File: src/rtl/wb_bar_graph_pkg.sv
// Shared constants for the LED bar graph Wishbone slave: register indices,
// pattern modes and the CTRL register layout.
package wb_bar_graph_pkg;

  localparam logic [1:0] REG_CTRL     = 2'd0;
  localparam logic [1:0] REG_DATA     = 2'd1;
  localparam logic [1:0] REG_PRESCALE = 2'd2;
  localparam logic [1:0] REG_BRIGHT   = 2'd3;

  typedef enum logic [1:0] {
    MODE_DIRECT = 2'd0,
    MODE_LEVEL  = 2'd1,
    MODE_SCROLL = 2'd2,
    MODE_RSVD   = 2'd3
  } mode_e;

  localparam int CTRL_EN_BIT   = 0;
  localparam int CTRL_MODE_LSB = 1;
  localparam int CTRL_MODE_MSB = 2;
  localparam int CTRL_WIDTH    = 3;

  // Packed so that en lands on bit 0 and mode on bits [2:1].
  typedef struct packed {
    mode_e mode;
    logic  en;
  } ctrl_t;

  localparam int         PWM_PERIOD   = 15;
  localparam logic [3:0] BRIGHT_RESET = 4'hF;

endpackage

File: src/rtl/bar_graph_ticker.sv
// Prescaler: counts 0..period_i and pulses tick_o on the terminal count,
// giving one tick every period_i+1 clocks while enabled.
module bar_graph_ticker #(
  parameter int WIDTH = 16
) (
  input  logic             clk,
  input  logic             reset,
  input  logic             clear_i,
  input  logic             enable_i,
  input  logic [WIDTH-1:0] period_i,
  output logic             tick_o
);

  logic [WIDTH-1:0] cnt_q, cnt_d;
  logic             at_end;

  // >= rather than == keeps the counter bounded if the period shrinks under it.
  assign at_end = (cnt_q >= period_i);
  assign tick_o = enable_i & ~clear_i & at_end;

  always_comb begin
    cnt_d = cnt_q;
    if (clear_i || !enable_i) begin
      cnt_d = '0;
    end else if (at_end) begin
      cnt_d = '0;
    end else begin
      cnt_d = cnt_q + WIDTH'(1);
    end
  end

  always_ff @(posedge clk) begin
    if (reset) begin
      cnt_q <= '0;
    end else begin
      cnt_q <= cnt_d;
    end
  end

endmodule

File: src/rtl/wb_bar_graph.sv
// Wishbone slave driving an LED bar graph in direct, level-meter or scroll mode.
// Optional macro BAR_GRAPH_PWM_EN adds a BRIGHT register and 15-step PWM dimming.
module wb_bar_graph
  import wb_bar_graph_pkg::*;
#(
  parameter int ADDR_WIDTH = 16,
  parameter int DATA_WIDTH = 16,
  parameter int LED_COUNT  = 8
) (
  input  logic                  clk,
  input  logic                  reset,
  input  logic [ADDR_WIDTH-1:0] wbs_address,
  input  logic [DATA_WIDTH-1:0] wbs_writedata,
  output logic [DATA_WIDTH-1:0] wbs_readdata,
  input  logic                  wbs_write,
  input  logic                  wbs_cycle,
  input  logic                  wbs_strobe,
  output logic                  wbs_ack,
  output logic [LED_COUNT-1:0]  led
);

  logic                  ack_q;
  logic [DATA_WIDTH-1:0] rdata_q, rd_mux;
  ctrl_t                 ctrl_q;
  logic [DATA_WIDTH-1:0] data_q, prescale_q;
  logic [LED_COUNT-1:0]  pattern_q, pattern_d;
  logic [LED_COUNT-1:0]  led_q, led_d;
  logic [LED_COUNT-1:0]  level_mask, base_pat;
  logic                  scroll_q;

  logic       req, wr, rd;
  logic [1:0] adr;
  logic       wr_ctrl, wr_data, wr_prescale;
  logic       scroll_act, scroll_entry, tick_clr, tick;
  logic       unused_addr;

  assign adr         = wbs_address[1:0];
  assign unused_addr = ^wbs_address[ADDR_WIDTH-1:2];

  // The ack itself blocks a new request, so a held strobe is served every other cycle.
  assign req = wbs_cycle & wbs_strobe & ~ack_q;
  assign wr  = req & wbs_write;
  assign rd  = req & ~wbs_write;

  assign wr_ctrl     = wr && (adr == REG_CTRL);
  assign wr_data     = wr && (adr == REG_DATA);
  assign wr_prescale = wr && (adr == REG_PRESCALE);

  assign scroll_act   = ctrl_q.en && (ctrl_q.mode == MODE_SCROLL);
  assign scroll_entry = scroll_act && !scroll_q;
  assign tick_clr     = wr_prescale | wr_data | scroll_entry;

  bar_graph_ticker #(
    .WIDTH (DATA_WIDTH)
  ) u_ticker (
    .clk      (clk),
    .reset    (reset),
    .clear_i  (tick_clr),
    .enable_i (scroll_act),
    .period_i (prescale_q),
    .tick_o   (tick)
  );

  always_comb begin
    pattern_d = pattern_q;
    if (wr_data) begin
      pattern_d = wbs_writedata[LED_COUNT-1:0];
    end else if (scroll_entry) begin
      pattern_d = data_q[LED_COUNT-1:0];
    end else if (tick) begin
      pattern_d = {pattern_q[LED_COUNT-2:0], pattern_q[LED_COUNT-1]};
    end
  end

  // Full-width compare: large DATA values saturate instead of wrapping.
  always_comb begin
    level_mask = '0;
    for (int i = 0; i < LED_COUNT; i++) begin
      level_mask[i] = (data_q > DATA_WIDTH'(i));
    end
  end

  always_comb begin
    base_pat = '0;
    if (ctrl_q.en) begin
      case (ctrl_q.mode)
        MODE_DIRECT: base_pat = data_q[LED_COUNT-1:0];
        MODE_LEVEL:  base_pat = level_mask;
        MODE_SCROLL: base_pat = pattern_q;
        default:     base_pat = '0;
      endcase
    end
  end

`ifdef BAR_GRAPH_PWM_EN
  logic [3:0] bright_q;
  logic [3:0] pwm_cnt_q, pwm_cnt_d;
  logic       wr_bright;

  assign wr_bright = wr && (adr == REG_BRIGHT);
  assign pwm_cnt_d = (pwm_cnt_q == 4'(PWM_PERIOD - 1)) ? 4'd0 : pwm_cnt_q + 4'd1;
  assign led_d     = (pwm_cnt_q < bright_q) ? base_pat : '0;

  always_ff @(posedge clk) begin
    if (reset) begin
      bright_q  <= BRIGHT_RESET;
      pwm_cnt_q <= '0;
    end else begin
      pwm_cnt_q <= pwm_cnt_d;
      if (wr_bright) begin
        bright_q <= wbs_writedata[3:0];
      end
    end
  end
`else
  assign led_d = base_pat;
`endif

  always_comb begin
    rd_mux = '0;
    case (adr)
      REG_CTRL:     rd_mux[CTRL_WIDTH-1:0] = ctrl_q;
      REG_DATA:     rd_mux = data_q;
      REG_PRESCALE: rd_mux = prescale_q;
      default: begin
`ifdef BAR_GRAPH_PWM_EN
        rd_mux[3:0] = bright_q;
`else
        rd_mux[LED_COUNT-1:0] = led_q;
`endif
      end
    endcase
  end

  always_ff @(posedge clk) begin
    if (reset) begin
      ack_q      <= 1'b0;
      rdata_q    <= '0;
      ctrl_q     <= '0;
      data_q     <= '0;
      prescale_q <= '0;
      pattern_q  <= '0;
      led_q      <= '0;
      scroll_q   <= 1'b0;
    end else begin
      ack_q     <= req;
      pattern_q <= pattern_d;
      led_q     <= led_d;
      scroll_q  <= scroll_act;
      if (rd) begin
        rdata_q <= rd_mux;
      end
      if (wr_ctrl) begin
        ctrl_q <= ctrl_t'(wbs_writedata[CTRL_WIDTH-1:0]);
      end
      if (wr_data) begin
        data_q <= wbs_writedata;
      end
      if (wr_prescale) begin
        prescale_q <= wbs_writedata;
      end
    end
  end

  assign wbs_ack      = ack_q;
  assign wbs_readdata = rdata_q;
  assign led          = led_q;

endmodule

File: config.mk
export PLATFORM = asap7
export DESIGN_NAME = wb_bar_graph
export DESIGN_NICKNAME = d
export VERILOG_FILES = /design/src/rtl/wb_bar_graph_pkg.sv /design/src/rtl/bar_graph_ticker.sv /design/src/rtl/wb_bar_graph.sv
export SDC_FILE = /design/constraint.sdc
export NUM_CORES = 1
export LEC_CHECK = 0
export BUFFER_PORTS_ARGS = -buffer_cell BUFx2_ASAP7_75t_R
export CORE_ASPECT_RATIO = 0.9
export CORE_MARGIN = 0.5
export CORE_UTILIZATION = 50
export CORNER = WC
export DETAILED_ROUTE_END_ITERATION = 8
export PLACE_DENSITY = 0.74
export SLEW_MARGIN = 20
export SYNTH_ARGS = -nofsm -noshare
export SYNTH_HDL_FRONTEND = slang
export SYNTH_SLANG_ARGS = --single-unit
File: constraint.sdc
# times in ps, capacitances in fF
create_clock -name clk -period 490 [get_ports clk]
set_input_delay 73.5 -clock clk [delete_from_list [all_inputs] [get_ports clk]]
set_output_delay 73.5 -clock clk [all_outputs]
set_load 2 [all_outputs]
==> results of run 1 <==
worst max path at each step:
stage / start / to / slack [ps] / depth (start not counted)
after floorplan: u_ticker.cnt_q[2]$_SDFF_PP0_ / u_ticker.cnt_q[14]$_SDFF_PP0_ / 16 / 6
after global placement: ctrl_q[2]$_SDFFE_PP0P_ / pattern_q[0]$_SDFFE_PP0P_ / 27 / 6
after detailed placement: ctrl_q[2]$_SDFFE_PP0P_ / pattern_q[0]$_SDFFE_PP0P_ / 26 / 6
after CTS: ctrl_q[2]$_SDFFE_PP0P_ / pattern_q[0]$_SDFFE_PP0P_ / 16 / 6
after global routing: u_ticker.cnt_q[4]$_SDFF_PP0_ / pattern_q[7]$_SDFFE_PP0P_ / 19 / 8
final: u_ticker.cnt_q[4]$_SDFF_PP0_ / pattern_q[7]$_SDFFE_PP0P_ / 25 / 8
metrics by stage:
step / hold slack, ps / cells / instance area, um^2 / power [uW] / util (%)
after floorplan: 82.5 / 581 / 73.6 / 204 / -
after global placement: 85.7 / 668 / 76.2 / 210 / 52.7
after detailed placement: 85.8 / 668 / 76.2 / 210 / 52.7
after CTS: 21.3 / 684 / 78.1 / 301 / 54.0
after global routing: 16.3 / 684 / 78.1 / 308 / 54.0
final: 24.0 / 684 / 78.1 / 300 / 54.0
flip-flops by register name, summed over array words and instances (netlist names):
signal / count
ctrl_q: 3
data_q: 16
led: 8
pattern_q: 8
prescale_q: 16
scroll_q: 1
u_ticker.cnt_q: 16
wbs_ack: 1
wbs_readdata: 16
Yosys cell counts, drive strengths merged:
master	count
AOI221	1
AO221	1
BUF	78
OA21	15
OA22	3
XOR2	2
AO31	1
OAI22	11
AO21	11
AND3	23
OR4	6
OAI21	7
AND5	16
NAND2	59
DFFHQN	85
OR5	1
MAJ	1
AO32	1
AO222	1
AND4	14
OA31	8
OR2	12
AO22	4
AOI21	1
XNOR2	14
NOR2	19
AND2	17
OA221	1
OR3	19
OA211	75
NAND3	1
INV	60
AOI211	12
AO211	1
repair_timing:
action,4_1_cts,5_1_grt
hold buffers,0,0
hold endpoints to repair,0,0
endpoints found under the setup margin,0,1
gates resized for setup,0,1
where the power goes:
part	total [uW]	switching (uW)	internal, uW
combinational	36.3	20.6	14.8
clock	96.8	57.4	39.3
sequential	167	2.36	165
total	300	80.4	219
routing by layer:
metal  up-vias  share of wire, %  track usage, %
M7           -                 0               0
M6           0                 0               0
M5           0               1.8            2.93
M4          35                10            2.30
M3         321                47            21.0
M2        2810                41            26.7
M1        2049                 -               -
cell type report:
cell class                      count  area, um^2  share of cell area (%)
Inverter                           60        2.64                    3.38
Multi-Input combinational cell    358        40.4                    51.7
Sequential cell                    85        24.8                    31.7
Tap cell                           84        2.45                    3.14
Clock inverter                      4       0.569                   0.728
Timing Repair Buffer               81        5.96                    7.64
Clock buffer                       12        1.27                    1.62
cells in the final DEF (no fill, tap or decap), types with 15 or more instances in the layout:
| cell | instances |
|---|---|
| AND2x2 | 17 |
| BUFx2 | 81 |
| OA211x2 | 75 |
| DFFHQNx1 | 85 |
| AND3x1 | 20 |
| OR3x1 | 18 |
| NAND2x1 | 59 |
| NOR2x1 | 18 |
| INVx1 | 59 |
| OA21x2 | 15 |
| AND5x1 | 16 |
logic make-up (layout without fill, tap and decap cells):
| kind of cell | after synthesis | after routing |
|---|---|---|
| AO/OA/AOI/OAI | 154 | 154 |
| flip-flops | 85 | 85 |
| XOR/XNOR | 16 | 16 |
| adder cells (fa/ha/maj) | 1 | 1 |
| buffers and inverters | 138 | 157 |
| AND/OR/NAND/NOR | 187 | 187 |
==> results.toml, run 1 <==
[outcome]
status = "finished, final reports clean"

[synth]
synth.area.top_cells = "DFFHQNx1, OA211x2, BUFx2, NAND2x1, INVx1"
yosysWarnings = 1
synthSimpleGateAreaFrac_pct = 24.1
synth_compound_area_share_pct = 27.1
synth_seq_area_share_pct = 33.7
synth_comb_area_leader = "compound AO/OA/AOI/OAI gates"
synth_top_area_share_pct = 33.7
syn_inst = 581
ys_ff_latch = 85
syn_area_per_cell_um2 = 0.127
synth_xor_area_share_pct = 3.51
synth_adder_area_share_pct = 0.178
syn-num-nets = 618
syn_area_um2 = 73.6
yosysTopAreaCell = "DFFHQNx1"
ys_types = 44

[worst_setup_path]
cp_top_family = "compound AO/OA/AOI/OAI gates"
crit_type = "reg2reg"
required_ps = 564
worst_ep_arrival_time_ps = 539
critical_path_buf_inv_count = 2
reg2reg_slack_ps = 25
startpoint_type = "flip-flop"
reg2reg_from = "u_ticker.cnt_q[4]$_SDFF_PP0_"
regToRegEndpoint = "pattern_q[7]$_SDFFE_PP0P_"
crit_slowest_cell = "DFFHQNx1"
ff2ff_path_depth = 8
cp_cell_sequence = "BUFx2 -> XOR2x2 -> AO21x1 -> AO31x2 -> AO221x2 -> BUFx2 -> AND5x1 -> OR3x1"
crit_path_frequent_cell = "BUFx2"
worst-path-max-fanout = 8
end_kind = "flip-flop"
slowest_delay_ps = 88

[clock_network]
cts_inserted_buffers = 9
cts_setup_buffers = 0
clkTransAtPathRegs_ps = 41
cts-root-buf = "BUFx4"
cts_max_path_buffers = 2
clk-insertion-delay-late_ps = 96
cts_tree = "built"
h-tree-depth = 3
clock_sinks = 85

[global_routing]
grt_pass1_wl_mm = 2.36
grt_pass1_vias = 4685
globalRouteTotalUtil_pct = 10.9
globalRouteOverflowTotal = 0
grt_max_degree = 33

[detailed_routing]
drt_iter0_markers = 192
antenna_left = 0
vias_per_cell = 7.62
wl_m3_um = 691
vias = 5215
drt-m2-wl_um = 611
routed_wl_mm = 1.48
wl_per_cell_um = 2.16
drcViolationCount = 0
route.m4.wl_um = 148
first_pass_iters = 4

[pwr]
p_leak_uw = 1.10
ir_worst_vdd_mv = 1.63
pwr_density_cell_nw_per_um2 = 3850

[place]
io_buffers = 47
pre_cts_ws_ps = 25.7
dpl.hpwl_mm = 1.11
gp_congestion = 0.557

[floorplan]
coreArea_um2 = 145
die_w_um = 13.8
fp.dieArea_um2 = 172
pin_count = 62
initial_core_util_pct = 50.9
row_count = 42
fp.dieH_um = 12.5

[sta]
drv_slew = 0
fmax_mhz = 2150
tightest_slew_ps = 184
fin_setup_tns_ps = 0
period_minus_slack_ps = 465
max-slew-margin-rel_pct = 42.4
rsz0062_at_grt = "false"
fin_crit_sh_pct = 94.9
hold_violations = 0
setup_violations = 0
setup_ws_ps = 24.8
finClkSkew_ps = 7.94

[cells_and_area]
fin_nets = 632
drive_gt1_share_pct = 44.3
areaGrowthSynthToFinish_pct = 6.08
num-fill-cells = 738
n_antenna_cell = 0

[worst_hold_path]
hold_depth = 2
hp-class = "in2reg"
worstHoldStart = "wbs_writedata[9]"
hold_end = "prescale_q[9]$_SDFFE_PP0P_"

[flow_run]
max_cap_viol_count = 0
(Power assumes the default switching activity.)
==> run 2: changes to the inputs <==
- CORE_ASPECT_RATIO: 0.9 -> 0.5
- CORE_MARGIN: 0.5 -> unset
==> run 2 against run 1 <==
Worst setup slack better by 1.2 ps. Clock power up 14%. Via count is 0.46% higher. Non-clock buffer count fell by 4. Sequential share of layout area rose by 0.14 points. Critical path depth down 2. Register-to-register slack about the same. Sequential power is essentially flat. Critical path type unchanged. Critical endpoint is now u_ticker.cnt_q[14]$_SDFF_PP0_. Largest power group unchanged.
==> results.toml, run 2 (synthesis gave the netlist of run 1 again) <==
[detailed_routing]
vias = 5239
routed_wl_mm = 1.44
route.m4.wl_um = 111
drt_iter0_markers = 153
wl_m3_um = 692
antenna_left = 0
vias_per_cell = 7.96
first_pass_iters = 4
routed.top_layer = "M5"
drt-m2-wl_um = 590
wl_per_cell_um = 2.19
drcViolationCount = 0

[worst_setup_path]
end_kind = "flip-flop"
worst-path-max-fanout = 5
regToRegEndpoint = "u_ticker.cnt_q[14]$_SDFF_PP0_"
slowest_delay_ps = 105
ff2ff_path_depth = 6
crit_type = "reg2reg"
reg2reg_slack_ps = 26
cp_top_family = "simple AND/OR/NAND/NOR gates"
worst_ep_arrival_time_ps = 540
reg2reg_from = "u_ticker.cnt_q[4]$_SDFF_PP0_"
required_ps = 566
critical_path_buf_inv_count = 0
startpoint_type = "flip-flop"
cp_cell_sequence = "OR5x2 -> OR4x2 -> OR3x2 -> NOR2x2 -> XNOR2x1 -> AND3x4"
crit_slowest_cell = "OR5x2"

[clock_network]
cts_inserted_buffers = 9
h-tree-depth = 3
cts_setup_buffers = 0
clock_sinks = 85
cts_max_path_buffers = 2
cts_tree = "built"
cts_resized = 0
clkTransAtPathRegs_ps = 46
clk-insertion-delay-late_ps = 97
cts.hold.buffers_added = 0
cts-root-buf = "BUFx4"

[floorplan]
coreArea_um2 = 143
row_count = 31
initial_core_util_pct = 51.4
die_w_um = 19.2
pin_count = 62
fp.dieArea_um2 = 203
fp.dieH_um = 10.6

[sta]
fin_crit_sh_pct = 94.7
fmax_mhz = 2160
finClkSkew_ps = 7.70
rsz0062_at_grt = "false"
period_minus_slack_ps = 464
hold_violations = 0
tightest_slew_ps = 172
fin_setup_tns_ps = 0
drv_slew = 0
setup_violations = 0
max-slew-margin-rel_pct = 46.2

[cells_and_area]
fin_nets = 628
layout_common_cells = "DFFHQNx1, OA211x2, BUFx2, INVx1, NAND2x1"
drive_gt1_share_pct = 43.8
final_common_cell = "DFFHQNx1"
areaGrowthSynthToFinish_pct = 5.61
final_cells = 658
n_antenna_cell = 0

[worst_hold_path]
worstHoldStart = "wbs_writedata[12]"
hp-class = "in2reg"
hold_end = "data_q[12]$_SDFFE_PP0P_"
hold_depth = 2

[pwr]
pwr_density_cell_nw_per_um2 = 4020
ir_worst_vdd_mv = 1.47
p_leak_uw = 1.11

[place]
gp_congestion = 0.598
placed_cells = 642
io_buffers = 47
dpl.hpwl_mm = 1.07

[global_routing]
grt_max_degree = 51
globalRouteOverflowTotal = 0
globalRouteTotalUtil_pct = 8.75
grt_pass1_wl_mm = 2.28
grt_pass1_vias = 4741

[outcome]
status = "finished, final reports clean"

[flow_run]
max_cap_viol_count = 0
[run 2: changes by cell type in the layout (fill, tap and decap cells not counted), sizes merged]
cell	previous run	this run
CKINVDC	1	2
BUF	93	88
[run 2: how the worst max path moves through the flow]
stage | slack (ps) | start | to | depth (start not counted)
after floorplan | 16 | u_ticker.cnt_q[2]$_SDFF_PP0_ | u_ticker.cnt_q[14]$_SDFF_PP0_ | 6
after global placement | 30 | u_ticker.cnt_q[4]$_SDFF_PP0_ | u_ticker.cnt_q[14]$_SDFF_PP0_ | 6
after detailed placement | 29 | u_ticker.cnt_q[4]$_SDFF_PP0_ | u_ticker.cnt_q[14]$_SDFF_PP0_ | 6
after CTS | 25 | u_ticker.cnt_q[4]$_SDFF_PP0_ | u_ticker.cnt_q[14]$_SDFF_PP0_ | 6
after global routing | 17 | u_ticker.cnt_q[4]$_SDFF_PP0_ | u_ticker.cnt_q[14]$_SDFF_PP0_ | 6
final | 26 | u_ticker.cnt_q[4]$_SDFF_PP0_ | u_ticker.cnt_q[14]$_SDFF_PP0_ | 6
[run 2: per-layer routing]
| layer | GRT usage [%] | vias to the layer above |
|---|---|---|
| M1 | - | 2041 |
| M2 | 20.3 | 2881 |
| M3 | 17.3 | 268 |
| M4 | 2.18 | 49 |
| M5 | 2.52 | 0 |
| M6 | 0 | 0 |
| M7 | 0 | - |
[run 2: final cells by class]
class | count | area (um^2)
sequential | 85 | 24.8
multi-input combinational | 358 | 40.4
clock inverter | 5 | 1.02
clock buffer | 11 | 1.33
fill | 740 | 65.6
tap | 62 | 1.81
timing repair buffer | 77 | 5.76
inverter | 60 | 2.64
[run 2: stage by stage]
| stage | utilization (%) | hold slack [ps] | power [uW] | cell area [um^2] | worst slack (ps) |
|---|---|---|---|---|---|
| 6_report | 54.2 | 21.5 | 312 | 77.7 | 26.0 |
| 3_3_place_gp | 52.6 | 85.2 | 209 | 75.4 | 29.8 |
| 4_1_cts | 54.2 | 20.5 | 313 | 77.7 | 25.2 |
| 2_1_floorplan | - | 82.5 | 204 | 73.6 | 15.7 |
| 5_1_grt | 54.2 | 15.6 | 320 | 77.7 | 17.4 |
| 3_5_place_dp | 52.6 | 84.8 | 209 | 75.4 | 28.6 |
[run 2: worst reg2reg max path: cells and delay by family (launching register included)]
kind                      cells  stage delay [ps]
DFF                           1               95
and+or+nand+nor               5              315
xor gates and xnor gates      1               35
[run 2: power breakdown]
part           leakage, uW  switching, uW  internal (uW)
logic                0.855           20.2           14.6
registers            0.216           2.31            164
clock network       0.0337           63.6           46.0
total                 1.11           86.2            225
==> run 3: changes to the inputs <==
- clock period: 490 -> 423 ps (I/O delays scaled with it)
==> run 3 against run 2 <==
Largest cell class unchanged. The run now ends with setup timing unresolved. Sequential power rose by 16%. Non-clock buffer count up 35. Clock power increased by 6%. Worst setup slack got worse by 36 ps. Critical path type unchanged. Worst hold slack worse by 14 ps.
==> results.toml, run 3 (synthesis gave the netlist of run 1 again) <==
[outcome]
status = "complete, but fails checks"
violations = "setup timing"

[global_routing]
grt_pass1_wl_mm = 2.28
grt_pass1_vias = 4820
globalRouteOverflowTotal = 0
grt_max_degree = 36
globalRouteTotalUtil_pct = 8.82

[floorplan]
row_count = 31
initial_core_util_pct = 51.4
coreArea_um2 = 143
fp.dieH_um = 10.6
pin_count = 62
fp.dieArea_um2 = 203
die_w_um = 19.2

[place]
dpl.hpwl_mm = 1.08
gp_congestion = 0.603
placed_cells = 670
io_buffers = 47

[worst_setup_path]
crit_type = "reg2reg"
regToRegEndpoint = "u_ticker.cnt_q[9]$_SDFF_PP0_"
worst_ep_arrival_time_ps = 509
worst-path-max-fanout = 4
end_kind = "flip-flop"
reg2reg_slack_ps = -10
reg2reg_from = "u_ticker.cnt_q[4]$_SDFF_PP0_"
ff2ff_path_depth = 6
startpoint_type = "flip-flop"
required_ps = 499

[detailed_routing]
vias_per_cell = 7.79
routed_wl_mm = 1.45
antenna_left = 0
drt-m2-wl_um = 577
routed.top_layer = "M5"
wl_m3_um = 685
wl_per_cell_um = 2.10
route.m4.wl_um = 147
drt_iter0_markers = 146
first_pass_iters = 4
vias = 5398
drcViolationCount = 0

[pwr]
p_sw_uw = 104
power_frac_seq_pct = 54.3
sw_frac_of_total_pct = 29.1
p_clk_share_pct = 32.8
p_comb_share_pct = 12.9
ir_worst_vdd_mv = 1.50
p_int_uw = 251
report.power.total_uw = 356
pwr_density_cell_nw_per_um2 = 4350
p_leak_uw = 1.19

[cells_and_area]
layout_common_cells = "BUFx2, DFFHQNx1, OA211x2, INVx1, NAND2x1"
drive_gt1_share_pct = 48.2
areaGrowthSynthToFinish_pct = 11.3
regArea_um2 = 24.8
final_cells = 693
fin_nets = 663
final_common_cell = "BUFx2"
multi_input_area_um2 = 41.4
n_antenna_cell = 0
num-fill-cells = 718

[clock_network]
cts_max_path_buffers = 2
clkTransAtPathRegs_ps = 50
cts-root-buf = "BUFx4"
clk-insertion-delay-late_ps = 100
clock_sinks = 85
cts_tree = "built"
cts_inserted_buffers = 9
h-tree-depth = 3

[flow_run]
max_cap_viol_count = 0

[sta]
setup_violations = 16
tightest_slew_ps = 167
fin_crit_sh_pct = 102
fmax_mhz = 2310
max-slew-margin-rel_pct = 47.8
rsz0062_at_grt = "true"
hold_violations = 0
drv_slew = 0
setup_ws_ps = -9.95
finClkSkew_ps = 9.42
period_minus_slack_ps = 433
fin_setup_tns_ps = -59.6
hold_slack_ps = 7.08

[worst_hold_path]
hold_end = "data_q[15]$_SDFFE_PP0P_"
hold_depth = 2
hp-class = "in2reg"
worstHoldStart = "wbs_writedata[15]"
-- run 3: per-layer routing --
metal | vias up | track usage, %
M1 | 2112 | -
M2 | 2908 | 20.3
M3 | 329 | 17.1
M4 | 49 | 2.78
M5 | 0 | 2.71
M6 | 0 | 0
M7 | - | 0
-- run 3: critical path: stages, from the launching register on --
cell and delay, ps:
DFFHQNx1 87, OR5x2 93, BUFx2 42, OR3x1 51, OR3x1 57, XNOR2x2 49, AND3x1 35
-- run 3: power groups by stage --
| stage | clock, uW | combinational [uW] | sequential, uW |
|---|---|---|---|
| after floorplan | 0 | 35.1 | 201 |
| after global placement | 0 | 43.6 | 201 |
| after detailed placement | 0 | 43.8 | 202 |
| after CTS | 118 | 44.0 | 193 |
| after global routing | 124 | 48.2 | 193 |
| final | 117 | 46.1 | 193 |
-- run 3: cell type report --
class / instances / share of cell area [%]
clock buffer: 9 / 1.12
clock inverter: 7 / 1.76
inverter: 60 / 3.22
multi-input combinational: 358 / 50.6
sequential: 85 / 30.3
tap: 62 / 2.21
timing repair buffer: 112 / 10.8
-- run 3: how the worst max path moves through the flow --
stage / from / to / slack, ps / cells past startpoint
5_1_grt: u_ticker.cnt_q[4]$_SDFF_PP0_ / u_ticker.cnt_q[9]$_SDFF_PP0_ / -18 / 6
2_1_floorplan: u_ticker.cnt_q[0]$_SDFF_PP0_ / u_ticker.cnt_q[14]$_SDFF_PP0_ / -47 / 6
3_3_place_gp: u_ticker.cnt_q[8]$_SDFF_PP0_ / u_ticker.cnt_q[14]$_SDFF_PP0_ / -9 / 6
4_1_cts: u_ticker.cnt_q[4]$_SDFF_PP0_ / u_ticker.cnt_q[14]$_SDFF_PP0_ / -10 / 6
6_report: u_ticker.cnt_q[4]$_SDFF_PP0_ / u_ticker.cnt_q[9]$_SDFF_PP0_ / -10 / 6
3_5_place_dp: u_ticker.cnt_q[8]$_SDFF_PP0_ / u_ticker.cnt_q[14]$_SDFF_PP0_ / -12 / 6
-- run 3: stage by stage --
stage / util [%] / instance area [um^2] / setup WS (ps)
global route: 57.1 / 81.9 / -17.9
detailed placement: 54.2 / 77.7 / -12.3
global placement: 54.2 / 77.7 / -8.51
finish: 57.1 / 81.9 / -9.95
floorplan: - / 73.6 / -47.5
CTS: 56.0 / 80.3 / -9.66
-- run 3: timing repair --
action,CTS,global route
pin swaps,1,20
hold buffers,0,1
hold endpoints to repair,0,1
setup endpoints to repair,19,32
setup buffers,2,4
resized for setup,1,16
